`src/rtl/hamming_flit_decoder_if.sv`:
```
// Handshake and status bundle between the flit splitter, the decoder and the router core.
// The master drives the codeword/address channels; the slave is the decoder itself.
interface hamming_flit_decoder_if #(
  parameter int unsigned CNT_W = 8,
  parameter int unsigned TOT_W = 16
) ();

  logic             in_data_valid;
  logic [6:0]       in_data;
  logic             in_data_ready;
  logic             in_addr_valid;
  logic [3:0]       in_addr;
  logic             in_addr_ready;
  logic             out_valid;
  logic             out_ready;
  logic [3:0]       out_data;
  logic [3:0]       out_addr;
  logic             out_corrected;
  logic             clear_counts;
  logic [CNT_W-1:0] corr_count;
  logic [TOT_W-1:0] tot_count;

  modport master (
    output in_data_valid, in_data, in_addr_valid, in_addr, out_ready, clear_counts,
    input  in_data_ready, in_addr_ready, out_valid, out_data, out_addr, out_corrected,
           corr_count, tot_count
  );

  modport slave (
    input  in_data_valid, in_data, in_addr_valid, in_addr, out_ready, clear_counts,
    output in_data_ready, in_addr_ready, out_valid, out_data, out_addr, out_corrected,
           corr_count, tot_count
  );

endinterface

```
`src/rtl/hamming_flit_decoder.sv`:
```
// Joins codeword and address channels, corrects single-bit Hamming(7,4) errors and delivers
// data+address through a two-stage valid/ready pipeline with delivered/corrected counters.
module hamming_flit_decoder #(
  parameter int unsigned CNT_W = 8,
  parameter int unsigned TOT_W = 16
) (
  input logic                   clk,
  input logic                   rst_n,
  hamming_flit_decoder_if.slave flit_io
);

  // Stage 1: raw codeword and address as joined from the two channels.
  logic       s1_valid_q, s1_valid_d;
  logic [6:0] s1_code_q, s1_code_d;
  logic [3:0] s1_addr_q, s1_addr_d;

  // Stage 2: decoded result presented to the router core.
  logic       s2_valid_q, s2_valid_d;
  logic [3:0] s2_data_q, s2_data_d;
  logic [3:0] s2_addr_q, s2_addr_d;
  logic       s2_corr_q, s2_corr_d;

  logic [CNT_W-1:0] corr_cnt_q, corr_cnt_d;
  logic [TOT_W-1:0] tot_cnt_q, tot_cnt_d;

  logic       s1_ready;
  logic       s2_ready;
  logic       in_fire;
  logic       out_fire;

  logic [2:0] syndrome;
  logic [6:0] flip_mask;
  logic [6:0] code_fixed;
  logic [3:0] dec_data;
  logic       dec_corr;

  // Handshake
  assign s2_ready = ~s2_valid_q | flit_io.out_ready;
  assign s1_ready = ~s1_valid_q | s2_ready;
  assign in_fire  = flit_io.in_data_valid & flit_io.in_addr_valid & s1_ready;
  assign out_fire = s2_valid_q & flit_io.out_ready;

  // Each channel's ready depends on the other's valid so a lone valid is never consumed.
  assign flit_io.in_data_ready = flit_io.in_addr_valid & s1_ready;
  assign flit_io.in_addr_ready = flit_io.in_data_valid & s1_ready;

  // Decode of the stage-1 codeword; bit i is Hamming position i+1.
  always_comb begin
    syndrome[0] = s1_code_q[0] ^ s1_code_q[2] ^ s1_code_q[4] ^ s1_code_q[6];
    syndrome[1] = s1_code_q[1] ^ s1_code_q[2] ^ s1_code_q[5] ^ s1_code_q[6];
    syndrome[2] = s1_code_q[3] ^ s1_code_q[4] ^ s1_code_q[5] ^ s1_code_q[6];

    flip_mask = '0;
    for (int i = 0; i < 7; i++) begin
      if (syndrome == 3'(i + 1)) begin
        flip_mask[i] = 1'b1;
      end
    end

    code_fixed = s1_code_q ^ flip_mask;
    dec_data   = {code_fixed[6], code_fixed[5], code_fixed[4], code_fixed[2]};
    dec_corr   = |syndrome;
  end

  // Pipeline next state
  always_comb begin
    s1_valid_d = s1_valid_q;
    s1_code_d  = s1_code_q;
    s1_addr_d  = s1_addr_q;
    s2_valid_d = s2_valid_q;
    s2_data_d  = s2_data_q;
    s2_addr_d  = s2_addr_q;
    s2_corr_d  = s2_corr_q;

    if (s1_ready) begin
      s1_valid_d = in_fire;
      if (in_fire) begin
        s1_code_d = flit_io.in_data;
        s1_addr_d = flit_io.in_addr;
      end
    end

    if (s2_ready) begin
      s2_valid_d = s1_valid_q;
      if (s1_valid_q) begin
        s2_data_d = dec_data;
        s2_addr_d = s1_addr_q;
        s2_corr_d = dec_corr;
      end
    end
  end

  // Counters: clear wins over a same-cycle delivery; corrected count saturates.
  always_comb begin
    corr_cnt_d = corr_cnt_q;
    tot_cnt_d  = tot_cnt_q;

    if (flit_io.clear_counts) begin
      corr_cnt_d = '0;
      tot_cnt_d  = '0;
    end else if (out_fire) begin
      tot_cnt_d = tot_cnt_q + TOT_W'(1);
      if (s2_corr_q && (corr_cnt_q != '1)) begin
        corr_cnt_d = corr_cnt_q + CNT_W'(1);
      end
    end
  end

  always_ff @(posedge clk or negedge rst_n) begin
    if (!rst_n) begin
      s1_valid_q <= 1'b0;
      s1_code_q  <= '0;
      s1_addr_q  <= '0;
      s2_valid_q <= 1'b0;
      s2_data_q  <= '0;
      s2_addr_q  <= '0;
      s2_corr_q  <= 1'b0;
      corr_cnt_q <= '0;
      tot_cnt_q  <= '0;
    end else begin
      s1_valid_q <= s1_valid_d;
      s1_code_q  <= s1_code_d;
      s1_addr_q  <= s1_addr_d;
      s2_valid_q <= s2_valid_d;
      s2_data_q  <= s2_data_d;
      s2_addr_q  <= s2_addr_d;
      s2_corr_q  <= s2_corr_d;
      corr_cnt_q <= corr_cnt_d;
      tot_cnt_q  <= tot_cnt_d;
    end
  end

  assign flit_io.out_valid     = s2_valid_q;
  assign flit_io.out_data      = s2_data_q;
  assign flit_io.out_addr      = s2_addr_q;
  assign flit_io.out_corrected = s2_corr_q;
  assign flit_io.corr_count    = corr_cnt_q;
  assign flit_io.tot_count     = tot_cnt_q;

endmodule
```
`src/flat_wrapper.sv`:
```
// flat-port wrapper written by rule: the top's interface ports become plain ports
module hamming_flit_decoder_flat 
#(
  parameter int unsigned CNT_W = 8,
  parameter int unsigned TOT_W = 16
)
  (clk, rst_n, flit_io_in_data_valid, flit_io_in_data, flit_io_in_addr_valid, flit_io_in_addr, flit_io_out_ready, flit_io_clear_counts, flit_io_in_data_ready, flit_io_in_addr_ready, flit_io_out_valid, flit_io_out_data, flit_io_out_addr, flit_io_out_corrected, flit_io_corr_count, flit_io_tot_count);
  hamming_flit_decoder_if #(.CNT_W(CNT_W), .TOT_W(TOT_W)) flit_io_i ();
  input logic clk;
  input logic rst_n;
  input wire logic [$bits(flit_io_i.in_data_valid)-1:0] flit_io_in_data_valid;
  input wire logic [$bits(flit_io_i.in_data)-1:0] flit_io_in_data;
  input wire logic [$bits(flit_io_i.in_addr_valid)-1:0] flit_io_in_addr_valid;
  input wire logic [$bits(flit_io_i.in_addr)-1:0] flit_io_in_addr;
  input wire logic [$bits(flit_io_i.out_ready)-1:0] flit_io_out_ready;
  input wire logic [$bits(flit_io_i.clear_counts)-1:0] flit_io_clear_counts;
  output wire logic [$bits(flit_io_i.in_data_ready)-1:0] flit_io_in_data_ready;
  output wire logic [$bits(flit_io_i.in_addr_ready)-1:0] flit_io_in_addr_ready;
  output wire logic [$bits(flit_io_i.out_valid)-1:0] flit_io_out_valid;
  output wire logic [$bits(flit_io_i.out_data)-1:0] flit_io_out_data;
  output wire logic [$bits(flit_io_i.out_addr)-1:0] flit_io_out_addr;
  output wire logic [$bits(flit_io_i.out_corrected)-1:0] flit_io_out_corrected;
  output wire logic [$bits(flit_io_i.corr_count)-1:0] flit_io_corr_count;
  output wire logic [$bits(flit_io_i.tot_count)-1:0] flit_io_tot_count;
  assign flit_io_i.in_data_valid = flit_io_in_data_valid;
  assign flit_io_i.in_data = flit_io_in_data;
  assign flit_io_i.in_addr_valid = flit_io_in_addr_valid;
  assign flit_io_i.in_addr = flit_io_in_addr;
  assign flit_io_i.out_ready = flit_io_out_ready;
  assign flit_io_i.clear_counts = flit_io_clear_counts;
  assign flit_io_in_data_ready = flit_io_i.in_data_ready;
  assign flit_io_in_addr_ready = flit_io_i.in_addr_ready;
  assign flit_io_out_valid = flit_io_i.out_valid;
  assign flit_io_out_data = flit_io_i.out_data;
  assign flit_io_out_addr = flit_io_i.out_addr;
  assign flit_io_out_corrected = flit_io_i.out_corrected;
  assign flit_io_corr_count = flit_io_i.corr_count;
  assign flit_io_tot_count = flit_io_i.tot_count;
  hamming_flit_decoder #(.CNT_W(CNT_W), .TOT_W(TOT_W)) u_core (.clk(clk), .rst_n(rst_n), .flit_io(flit_io_i));
endmodule
```
`config.mk`:
```
export PLATFORM = asap7
export DESIGN_NAME = hamming_flit_decoder_flat
export DESIGN_NICKNAME = d
export VERILOG_FILES = /design/src/rtl/hamming_flit_decoder_if.sv /design/src/rtl/hamming_flit_decoder.sv /design/src/flat_wrapper.sv
export SDC_FILE = /design/constraint.sdc
export NUM_CORES = 1
export LEC_CHECK = 0
export BUFFER_PORTS_ARGS = -buffer_cell BUFx2_ASAP7_75t_R
export CORE_UTILIZATION = 45
export CORNER = WC
export CTS_CLUSTER_DIAMETER = 50
export DETAILED_ROUTE_END_ITERATION = 16
export MAX_ROUTING_LAYER = M5
export PLACE_DENSITY = 0.68
export SKIP_CTS_REPAIR_TIMING = 1
export SYNTH_ARGS = -nofsm -noshare
export SYNTH_HDL_FRONTEND = slang
export SYNTH_SLANG_ARGS = --single-unit
export TNS_END_PERCENT = 10
```
`constraint.sdc`:
```
# times in ps, capacitances in fF
create_clock -name clk -period 770 [get_ports clk]
set_input_delay 115.5 -clock clk [delete_from_list [all_inputs] [get_ports clk]]
set_output_delay 115.5 -clock clk [all_outputs]
set_load 0.5 [all_outputs]
```
# [Word-level counts from Yosys, hierarchy flattened]
# Index checks and enable logic that the tools add are counted.
[op_classes] reduce_logical=7 add_sub_neg=2 bitwise=19 muxes=12 n_eq_ne=8
[op_table] operator="$mux W16" count=2
[op_table] operator="$mux W8" count=3
[op_table] operator="$add A16 B1 Y16 const B" count=1
[op_table] operator="$eq A3 B3 Y1 const B" count=4
[op_table] operator="$xor A1 B1 Y1" count=9
[op_table] operator="$add A8 B1 Y8 const B" count=1
[op_table] operator="$ne A8 B8 Y1 const B" count=1
[op_table] operator="$mux W1" count=7
[op_table] operator="$xor A7 B7 Y7" count=1
[op_table] operator="$eq A3 B2 Y1 const B" count=2
[op_table] operator="$reduce_and A2 Y1" count=3
[op_table] operator="$and A1 B1 Y1" count=5
[op_table] operator="$reduce_bool A2 Y1" count=2
[op_table] operator="$eq A3 B1 Y1 const B" count=1
[op_table] operator="$reduce_or A3 Y1" count=1
[op_table] operator="$not A1 Y1" count=2
[op_table] operator="$or A1 B1 Y1" count=2
[op_table] operator="$logic_and A1 B1 Y1" count=1
[totals] word_cells=57 output_inout_bits=36 reg_bits=46

# [Logic depth before layout (Yosys ltp)]
# Gate-level depths: netlist of run 1.
[depth] word_depth=6 mapped_depth=7 depth_no_buf=5

# [Worst setup path before layout of run 1]
# Ideal clock, no wire load.
[synth_path] kind="register to register" startpoint="register u_core.tot_cnt_q[1] (netlist: u_core.flit_io.tot_count[1])" endpoint="register u_core.tot_cnt_q[14] (netlist: u_core.flit_io.tot_count[14])" t_arrival_ps=407.7 path_stages_with_launch=7 setup_slack_ps=327.2 setup_time_ps=35.1 path_cell_list="DFFASRHQNx1 OR4x1 OR4x1 BUFx6f OR4x1 OAI21x1 AND3x2"
[synth_via] elab_chain_len=3
[synth_rtl] element="start, declared" line_no="hamming_flit_decoder.sv:24" source="logic [TOT_W-1:0] tot_cnt_q, tot_cnt_d;"
[synth_rtl] element="start signal, assigned" line_no="hamming_flit_decoder.sv:129" source="tot_cnt_q <= tot_cnt_d;"
[synth_rtl] element="$add A16 B1 Y16" line_no="hamming_flit_decoder.sv:102" source="tot_cnt_d = tot_cnt_q + TOT_W'(1);"
[synth_rtl] element="$mux W16" line_no="hamming_flit_decoder.sv:101" source="end else if (out_fire) begin"
[synth_rtl] element="$mux W16" line_no="hamming_flit_decoder.sv:98" source="if (flit_io.clear_counts) begin"
# Every way passes these cells. The select of a mux whose other input is x is not followed.
# A chain may end at the register's enable or synchronous reset.

# [Worst setup path in the final report of run 1]
[layout_path] startpoint="register u_core.s2_valid_q (netlist: u_core.flit_io.out_valid)" endpoint="output port flit_io_in_data_ready"
[layout_via] elab_chain_len=4
[layout_rtl] element="start, declared" line_no="hamming_flit_decoder.sv:18" source="logic s2_valid_q, s2_valid_d;"
[layout_rtl] element="start signal, assigned" line_no="hamming_flit_decoder.sv:124" source="s2_valid_q <= s2_valid_d;"
[layout_rtl] element="$not A1 Y1" line_no="hamming_flit_decoder.sv:38" source="assign s2_ready = ~s2_valid_q | flit_io.out_ready;"
[layout_rtl] element="$or A1 B1 Y1" line_no="hamming_flit_decoder.sv:38"
[layout_rtl] element="$or A1 B1 Y1" line_no="hamming_flit_decoder.sv:39" source="assign s1_ready = ~s1_valid_q | s2_ready;"
[layout_rtl] element="$and A1 B1 Y1" line_no="hamming_flit_decoder.sv:44" source="assign flit_io.in_data_ready = flit_io.in_addr_valid & s1_ready;"
[layout_rtl] element="end, declared" line_no="flat_wrapper.sv:17" source="output wire logic [$bits(flit_io_i.in_data_ready)-1:0] flit_io_in_data_ready;"
# Every way passes these cells.

==> flow_metrics.tcl, run 1 <==
set metrics [dict create \
    status "finished clean" \
    final_cells 403 \
    cts_root_buf "BUFx2" \
    grt_pass1_wl_um 980 \
    dieWidth_um 10.8 \
    clkPwrFrac 0.238 \
    tritoncts "built" \
    clkLatencyLatePin_ps 82 \
    m3_length_um 279 \
    core-area_um2 76.0 \
    drt-m2-wl_um 259 \
    synth_top_area_cell "DFFASRHQNx1" \
    area_delta_synth_final_pct 21.7 \
    rows 32 \
    initial_utilization 0.462 \
    cap_violations 0 \
    postSynthAreaPerCell_um2 0.144 \
    hold_class "input pin to flip-flop" \
    ys_seq_area_frac 0.496 \
    switching_power_mw 0.0422 \
    drive_gt1_frac 0.307 \
    gp_congestion 0.575 \
    drt_iter0_drc 45 \
    seq_power_share 0.435 \
    grt_overflow_total 0 \
    diodes 0 \
    start_kind "flip-flop" \
    hold_viol 0 \
    cts.sinks 46 \
    fin_nets 355 \
    critPathMaxStageDelay_ps 145 \
    numPlacedInstances 395 \
    post_drt_wl_per_cell_um 1.50 \
    finalMaxSlewViolations 0 \
    port-buffer-count 52 \
    via_per_inst 5.94 \
    worstPathArrival_ps 369 \
    grt_use_total 0.0820 \
    drt_pre_antenna_iters 3 \
    die_h_um 10.8 \
    clk_pin_slew_ps 62 \
    end_kind "primary output" \
    synthDistinctLibCells 29 \
    syn_area_um2 35.1 \
    crit_family "flip-flops" \
    max_freq_mhz 2060 \
    required_ps 655 \
    drt-total-wl_um 603 \
    slew_headroom 0.227 \
    yosys-top-cells-area "DFFASRHQNx1, XNOR2x2, INVx1" \
    setup_viol 0 \
    num_vias 2392 \
    netlist_instances 244 \
    antenna_left 0 \
    critPathMaxFanout 8 \
    dieArea_um2 117 \
    setup_ws_ps 285 \
    power_mw 0.128 \
    fin_crit_sh 0.629 \
    crit_buf_inv 1 \
    cts_buffers 5 \
    cts_htree_levels 2 \
    ir_drop_mv 1.15 \
    worstMarginPinSlew_ps 247 \
    fin_skew_ps 8.97 \
    wl_m4_um 38 \
    drc 0 \
    p_int_mw 0.0857 \
    critical_path_class "flip-flop to primary output" \
    grt_pass1_vias 2137 \
    cts_buffer_depth 2 \
    netlist.area_leader.share 0.496 \
    yosys_warnings 1 \
    min_period_ps 485 \
    dp_hpwl_um 461 \
    power.density_nw_per_um2 3000 \
    critPathSlowestCell "DFFASRHQNx1" \
    leakagePower_nw 421 \
    combPwrFrac 0.327 \
    synth-seq-cells 46 \
    path_cells "OR3x1 -> AND2x2 -> BUFx2" \
    ios 53 \
    grt_max_degree 25 \
    switching_share 0.329 \
    place_ws_ps 301 \
    tns_ps 0 \
    rsz0062_at_grt "false" \
]
synth_stat cells:
cell type / count
OR3x1: 11
OA21x2: 5
OA211x2: 4
INVx1: 40
TIEHIx1: 1
DFFASRHQNx1: 46
AOI21x1: 1
BUFx6f: 1
OR2x4: 2
OR2x2: 5
OR5x2: 1
AND2x2: 9
AO21x1: 13
OR4x1: 11
OR4x2: 1
OR5x1: 4
AND3x2: 1
OAI21x1: 8
BUFx2: 10
AND5x1: 1
AOI211x1: 1
XOR2x2: 2
NOR2x1: 14
XNOR2x2: 11
BUFx3: 1
XNOR2x1: 3
AND2x4: 1
AND3x1: 18
NAND2x1: 18
power by group through the flow:
stage                     clock network [mW]  registers (mW)  logic, mW
after floorplan                            0          0.0560     0.0344
after global placement                     0          0.0571     0.0420
after detailed placement                   0          0.0571     0.0423
after CTS                             0.0312          0.0559     0.0424
after global routing                  0.0326          0.0565     0.0445
final                                 0.0305          0.0558     0.0420
area by class of cell:
class	count	area, um2
fill	463	33.3
sequential	46	17.4
tap	64	1.87
timing repair buffer	54	3.94
clock buffer	8	0.816
multi-input combinational	145	14.9
inverter	40	1.75
tie	46	2.01
state kept, by name, summed over array words and instances (netlist names):
| register | count |
|---|---|
| u_core.flit_io.out_addr | 4 |
| u_core.s1_valid_q | 1 |
| u_core.s1_code_q | 7 |
| u_core.s1_addr_q | 4 |
| u_core.flit_io.out_data | 4 |
| u_core.flit_io.tot_count | 16 |
| u_core.flit_io.out_valid | 1 |
| u_core.flit_io.corr_count | 8 |
| u_core.flit_io.out_corrected | 1 |
layout by cell type (no fill, tap or decap), drive strengths merged:
cell,Yosys,layout
OR3,11,11
XNOR2,14,14
OR5,5,5
BUF,12,62
AND3,19,19
AND2,10,10
OA21,5,5
AOI211,1,1
OA211,4,4
XOR2,2,2
TIEHI,1,46
AOI21,1,1
NAND2,18,18
INV,40,40
DFFASRHQN,46,46
NOR2,14,14
AO21,13,13
AND5,1,1
OR2,7,7
OAI21,8,8
OR4,12,12
path summary, 6_finish.rpt:
check | from | endpoint | slack [ps] | depth (start not counted)
max in group asynchronous | rst_n | u_core.s1_code_q[0] | 558 | 2
hold / removal | flit_io_clear_counts | u_core.flit_io.corr_count[7] | 41 | 2
min in group asynchronous | rst_n | u_core.flit_io.out_addr[0] | 48 | 1
setup / recovery | u_core.flit_io.out_valid | flit_io_in_data_ready | 285 | 3
hold reg to reg | u_core.s1_valid_q | u_core.flit_io.out_valid | 83 | 1
setup reg to reg | u_core.flit_io.tot_count[1] | u_core.flit_io.tot_count[14] | 293 | 5
logic make-up after synthesis:
family | share of synthesized area
xor gates and xnor gates | 0.0743
AOI/OAI and AO/OA | 0.0950
buffers and inverters | 0.0772
and+or+nand+nor | 0.256
DFF | 0.496
other | 0.00124
through the flow:
step	cell area (um2)	hold slack [ps]	util
floorplan	37.1	84.0	-
global placement	41.9	93.0	0.552
detailed placement	41.9	92.5	0.552
CTS	42.8	38.0	0.562
global route	42.8	34.2	0.562
finish	42.8	41.1	0.562
layer usage:
layer | global-route usage | up-vias | share of wire
M1 | - | 924 | -
M2 | 0.158 | 1310 | 0.43
M6 | - | 0 | 0
M5 | 0.0260 | 0 | 0.041
M7 | - | - | 0
M3 | 0.113 | 124 | 0.46
M4 | 0.0147 | 34 | 0.063
No activity file was read; power rests on OpenSTA's default activity.
==> run 2: changes to the inputs <==
==> constraint.sdc (replaced) <==
# times in ps, capacitances in fF
create_clock -name clk -period 490 [get_ports clk]
set_input_delay 73.5 -clock clk [delete_from_list [all_inputs] [get_ports clk]]
set_output_delay 73.5 -clock clk [all_outputs]
set_load 0.5 [all_outputs]
==> run 2 against run 1 <==
Compared with the run above:
- critical path depth up 2
- critical path type is now flip-flop to flip-flop
- register-to-register slack worse by 280 ps
- sequential power up 56%
- hold slack worse by 32 ps
- count of clock-buffer cells in the layout down 2
- routed wire length down 0.83%
- flip-flop and latch count unchanged
- cell area up 1.2%
- power up 54%
- sequential share of layout area down 0.48 points
- first-iteration DRC count up 51%
==> flow_metrics.tcl, run 2 (synthesized netlist as in run 1, its figures left out) <==
set metrics [dict create \
    status "finished clean" \
    start_kind "flip-flop" \
    r2r_slack_ps 17 \
    drt_pre_antenna_iters 3 \
    hold_viol 0 \
    end_kind "flip-flop" \
    worstHoldEndpoint "u_core.s1_addr_q[1]" \
    critical_path_class "flip-flop to flip-flop" \
    post_drt_wl_per_cell_um 1.45 \
    via_per_inst 5.79 \
    grt_pass1_vias 2229 \
    worstMarginPinSlew_ps 231 \
    final_cells 411 \
    r2r_cells 5 \
    grt_pass1_wl_um 1010 \
    initial_utilization 0.462 \
    numPlacedInstances 401 \
    port-buffer-count 52 \
    path_cells "OR4x1 -> OR4x1 -> OR4x1 -> OAI21x1 -> AND3x2" \
    required_ps 544 \
    cts_htree_levels 2 \
    cpMostUsedCell "OR4x1" \
    max_freq_mhz 2110 \
    cap_violations 0 \
    grt_max_degree 35 \
    diodes 0 \
    gp_congestion 0.571 \
    hold_path_depth 2 \
    r2r_end "u_core.flit_io.tot_count[14]" \
    dieArea_um2 117 \
    drive_gt1_frac 0.323 \
    critPathSlowestCell "DFFASRHQNx1" \
    tns_ps 0 \
    die_h_um 10.8 \
    clkLatencyLatePin_ps 82 \
    area_delta_synth_final_pct 23.2 \
    finalMaxSlewViolations 0 \
    setup_viol 0 \
    slew_headroom 0.278 \
    cts_root_buf "BUFx2" \
    clk_pin_slew_ps 64 \
    drt_iter0_drc 68 \
    fin_crit_sh 0.966 \
    grt_overflow_total 0 \
    rows 32 \
    core-area_um2 76.0 \
    num_vias 2380 \
    cts_buffer_depth 2 \
    dp_hpwl_um 473 \
    min_period_ps 473 \
    power.density_nw_per_um2 4560 \
    critPathMaxStageDelay_ps 117 \
    ios 53 \
    rsz0062_at_grt "false" \
    drc 0 \
    largest_register_ff_count 16 \
    layout_common_cells "BUFx2, DFFASRHQNx1, TIEHIx1, INVx1" \
    worstPathArrival_ps 528 \
    grt_use_total 0.0832 \
    mostFrequentLayoutCell "BUFx2" \
    cts_buffers 5 \
    fin_nets 363 \
    tritoncts "built" \
    hold_class "input pin to flip-flop" \
    hp-start "flit_io_in_addr[1]" \
    fin_skew_ps 9.34 \
    leakagePower_nw 429 \
    ir_drop_mv 1.65 \
    antenna_left 0 \
    r2r_start "u_core.flit_io.tot_count[2]" \
    drt-total-wl_um 598 \
    cts.sinks 46 \
    critPathMaxFanout 9 \
    dieWidth_um 10.8 \
]
[run 2: metal layers]
layer / up-vias / wire length [um] / global-route usage
M6: 0 / 0 / -
M3: 105 / 286 / 0.121
M1: 940 / - / -
M4: 34 / 36 / 0.0157
M7: - / 0 / -
M2: 1301 / 251 / 0.154
M5: 0 / 24 / 0.0226
[run 2: layout make-up]
cell class | instances | area, um2
Fill cell | 449 | 32.8
Sequential cell | 46 | 17.4
Multi-Input combinational cell | 145 | 14.9
Timing Repair Buffer | 62 | 4.58
Tie cell | 46 | 2.01
Tap cell | 64 | 1.87
Inverter | 40 | 1.75
Clock buffer | 6 | 0.539
Clock inverter | 2 | 0.146
[run 2: power by group]
part / switching, mW / internal (mW) / total, mW / leakage, nW
logic: 0.0317 / 0.0358 / 0.0678 / 321
clock network: 0.0272 / 0.0151 / 0.0423 / 10.1
registers: 0.00908 / 0.0779 / 0.0871 / 97.5
total: 0.0680 / 0.129 / 0.197 / 429
[run 2: through the flow]
step                area [um2]  power (mW)  setup WS [ps]   util  hold slack [ps]
global placement          42.4       0.156           35.2  0.558             92.6
detailed placement        42.4       0.157           30.9  0.558             93.6
CTS                       43.1       0.199           17.8  0.567            -3.29
global route              43.3       0.205           5.46  0.569             3.35
floorplan                 37.1       0.142           47.2      -             45.3
finish                    43.3       0.197           16.9  0.569             9.24
[run 2: worst max path at each step]
stage                                      startpoint                           end  slack, ps
after global routing      u_core.flit_io.tot_count[2]  u_core.flit_io.tot_count[14]          5
after detailed placement  u_core.flit_io.tot_count[2]  u_core.flit_io.tot_count[14]         31
final                     u_core.flit_io.tot_count[2]  u_core.flit_io.tot_count[14]         17
after CTS                 u_core.flit_io.tot_count[2]  u_core.flit_io.tot_count[14]         18
after floorplan           u_core.flit_io.tot_count[1]  u_core.flit_io.tot_count[14]         47
after global placement    u_core.flit_io.tot_count[2]  u_core.flit_io.tot_count[14]         35
[run 2: worst max-delay path, delay by kind of cell (launching register included)]
kind,cells,cell delay [ps]
compound gates,1,25
simple gates,4,303
flops,1,117
==> run 3: changes to the inputs <==
--- a/config.mk
+++ b/config.mk
@@ -5,13 +5,14 @@
 export SDC_FILE = /design/constraint.sdc
 export NUM_CORES = 1
 export LEC_CHECK = 0
+export ABC_AREA = 1
 export BUFFER_PORTS_ARGS = -buffer_cell BUFx2_ASAP7_75t_R
 export CORE_UTILIZATION = 45
 export CORNER = WC
 export CTS_CLUSTER_DIAMETER = 50
 export DETAILED_ROUTE_END_ITERATION = 16
 export MAX_ROUTING_LAYER = M5
-export PLACE_DENSITY = 0.68
+export PLACE_DENSITY = 0.67
 export SKIP_CTS_REPAIR_TIMING = 1
 export SYNTH_ARGS = -nofsm -noshare
 export SYNTH_HDL_FRONTEND = slang
==> run 3 against run 2 <==
Compared with the run above:
- sequential share of layout area decreased by 4.0 points
- clock skew increased by 0.78 ps
- first-iteration DRC count decreased by 16%
- combinational power increased by 23%
- final cell count increased by 11%
- global-route usage increased by 0.34 points
- die area increased by 13%
- via count increased by 11%
- non-clock buffer count decreased by 8
- critical path depth decreased by 1
- routed wire length increased by 13%
- hold slack got worse by 1.0 ps
- critical path type is now flip-flop to primary output
- largest cell class is now multi-input combinational cells
- largest power group unchanged
==> flow_metrics.tcl, run 3 <==
set metrics [dict create \
    cts.sinks 46 \
    use_m3 0.124 \
    cts_buffers 5 \
    cts_htree_levels 2 \
    globalRoutem4Util 0.0188 \
    regArea_um2 17.4 \
    end_kind "primary output" \
    antenna_left 0 \
    p_int_mw 0.137 \
    cts_root_buf "BUFx2" \
    multiInputGateArea_um2 19.3 \
    grt_overflow_total 0 \
    stdcell_area_um2 48.1 \
    grt_busiest_layer "M2" \
    holdWs_ps 8.20 \
    m2_usage 0.162 \
    fillerInstances 514 \
    setup_ws_ps 63.9 \
    largest_register_ff_count 16 \
    fin_nets 403 \
    synth_async_sr_flop_share 1.00 \
    diodes 0 \
    drt_iter0_drc 57 \
    initial_utilization 0.469 \
    slew_headroom 0.433 \
    postSynthAreaPerCell_um2 0.139 \
    grt_pass1_wl_um 1160 \
    layout_common_cells "BUFx2, DFFASRHQNx1, TIEHIx1, INVx1, NOR2x1" \
    dieWidth_um 11.5 \
    netlist_instances 292 \
    worstPathArrival_ps 353 \
    place_area_um2 47.2 \
    finalMaxSlewViolations 0 \
    synthFlopType "DFFASRHQNx1" \
    cap_violations 0 \
    power.density_nw_per_um2 4550 \
    num_vias 2651 \
    port-buffer-count 52 \
    cts_buffer_depth 2 \
    area_delta_synth_final_pct 18.2 \
    clkLatencyLatePin_ps 83 \
    via_per_inst 5.83 \
    clk_pin_slew_ps 64 \
    post_drt_wl_per_cell_um 1.48 \
    tns_ps 0 \
    dp_hpwl_um 526 \
    die_h_um 11.5 \
    place_ws_ps 70.2 \
    gp_congestion 0.553 \
    switching_share 0.369 \
    grt_max_degree 25 \
    setup_viol 0 \
    hold_viol 0 \
    hold_class "input pin to asynchronous set/reset pin" \
    min_period_ps 426 \
    yosys-top-cells-area "DFFASRHQNx1, NOR2x1, NAND2x1" \
    ys_seq_area_frac 0.429 \
    grt_use_total 0.0865 \
    synth_top_area_cell "DFFASRHQNx1" \
    grt_pass1_vias 2573 \
    dieArea_um2 132 \
    final_util 0.554 \
    required_ps 417 \
    synthDistinctLibCells 32 \
    rows 34 \
    critPathMaxFanout 3 \
    synth-seq-cells 46 \
    seq_power_share 0.400 \
    status "finished clean" \
    mostFrequentLayoutCell "BUFx2" \
    fin_skew_ps 10.1 \
    drt_pre_antenna_iters 3 \
    ios 53 \
    fin_crit_sh 0.870 \
    netlist.area_leader.share 0.429 \
    clkPwrFrac 0.219 \
    worstMarginPinSlew_ps 181 \
    drt-total-wl_um 674 \
    synth_commonest_cells "DFFASRHQNx1, INVx1, NOR2x1, NAND2x1, AO21x1" \
    syn_area_um2 40.6 \
    start_kind "flip-flop" \
    critical_path_class "flip-flop to primary output" \
    synth.most_common_cell "DFFASRHQNx1" \
    yosys_warnings 1 \
    tritoncts "built" \
    switching_power_mw 0.0806 \
    drive_gt1_frac 0.284 \
    combPwrFrac 0.380 \
    max_freq_mhz 2350 \
    core-area_um2 86.8 \
    leakagePower_nw 456 \
    rsz0062_at_grt "false" \
    ir_drop_mv 1.76 \
    drc 0 \
]
-- run 3: cell types whose count changed in the layout (fill, tap and decap cells not counted), moves of 5 or more --
cell | previous run | this run
NOR2x1 | 14 | 32
AOI211x1 | 1 | 6
BUFx2 | 65 | 59
OR4x1 | 11 | 1
XNOR2x2 | 11 | 3
NAND3x1 | 0 | 8
INVx2 | 0 | 12
OR2x2 | 5 | 0
AOI21x1 | 1 | 12
NAND2x1 | 18 | 26
XOR2x2 | 2 | 8
OR3x1 | 11 | 1
AO21x1 | 13 | 25
-- run 3: worst paths after layout --
| path | to | slack, ps | depth (start not counted) | startpoint |
|---|---|---|---|---|
| max | flit_io_in_addr_ready | 64 | 4 | u_core.flit_io.out_valid |
| min | u_core.flit_io.tot_count[5] | 8 | 1 | rst_n |
| max reg2reg | u_core.flit_io.out_data[1] | 64 | 8 | u_core.s1_code_q[4] |
| min reg2reg | u_core.flit_io.out_data[3] | 84 | 1 | u_core.flit_io.out_data[3] |
| max in group asynchronous | u_core.flit_io.tot_count[4] | 333 | 2 | rst_n |
| min in group clk | u_core.s1_addr_q[0] | 10 | 2 | flit_io_in_addr[0] |
-- run 3: cells by family (layout without fill, tap and decap cells) --
| group | count (synthesis) | after routing | share of synthesized area |
|---|---|---|---|
| flip-flops | 46 | 46 | 0.429 |
| XOR/XNOR | 11 | 11 | 0.0434 |
| AO/OA/AOI/OAI | 65 | 65 | 0.179 |
| buffers and inverters | 66 | 116 | 0.0958 |
| AND/OR/NAND/NOR | 103 | 103 | 0.251 |
| other | 1 | 46 | 0.00108 |
-- run 3: worst max-delay path, cell delays in order (launching register included) --
cell,delay (ps)
DFFASRHQNx1,143
NOR2x2,40
INVx2,18
OA21x2,40
BUFx2,31
-- run 3: area by class of cell --
type                            instances  area share
Timing Repair Buffer                   54      0.0822
Inverter                               54      0.0537
Tap cell                               68      0.0413
Tie cell                               46      0.0419
Sequential cell                        46       0.363
Clock buffer                            8      0.0170
Multi-Input combinational cell        179       0.401
-- run 3: power groups by stage --
stage | Clock (mW) | Combinational, mW | Sequential, mW
floorplan | 0 | 0.0708 | 0.0860
global placement | 0 | 0.0829 | 0.0895
detailed placement | 0 | 0.0838 | 0.0897
CTS | 0.0495 | 0.0840 | 0.0876
global route | 0.0517 | 0.0887 | 0.0885
finish | 0.0480 | 0.0831 | 0.0875
-- run 3: metrics by stage --
step                power (mW)  instances
floorplan                0.157        337
global placement         0.172        447
detailed placement       0.173        447
CTS                      0.221        455
global route             0.229        455
finish                   0.219        455
-- run 3: metal layers --
layer  part of all wire  vias up  wire length [um]
M5                0.042        0                28
M7                    0        -                 0
M6                    0        0                 0
M4                0.070       29                47
M1                    -     1059                 -
M2                 0.42     1447               286
M3                 0.46      116               311
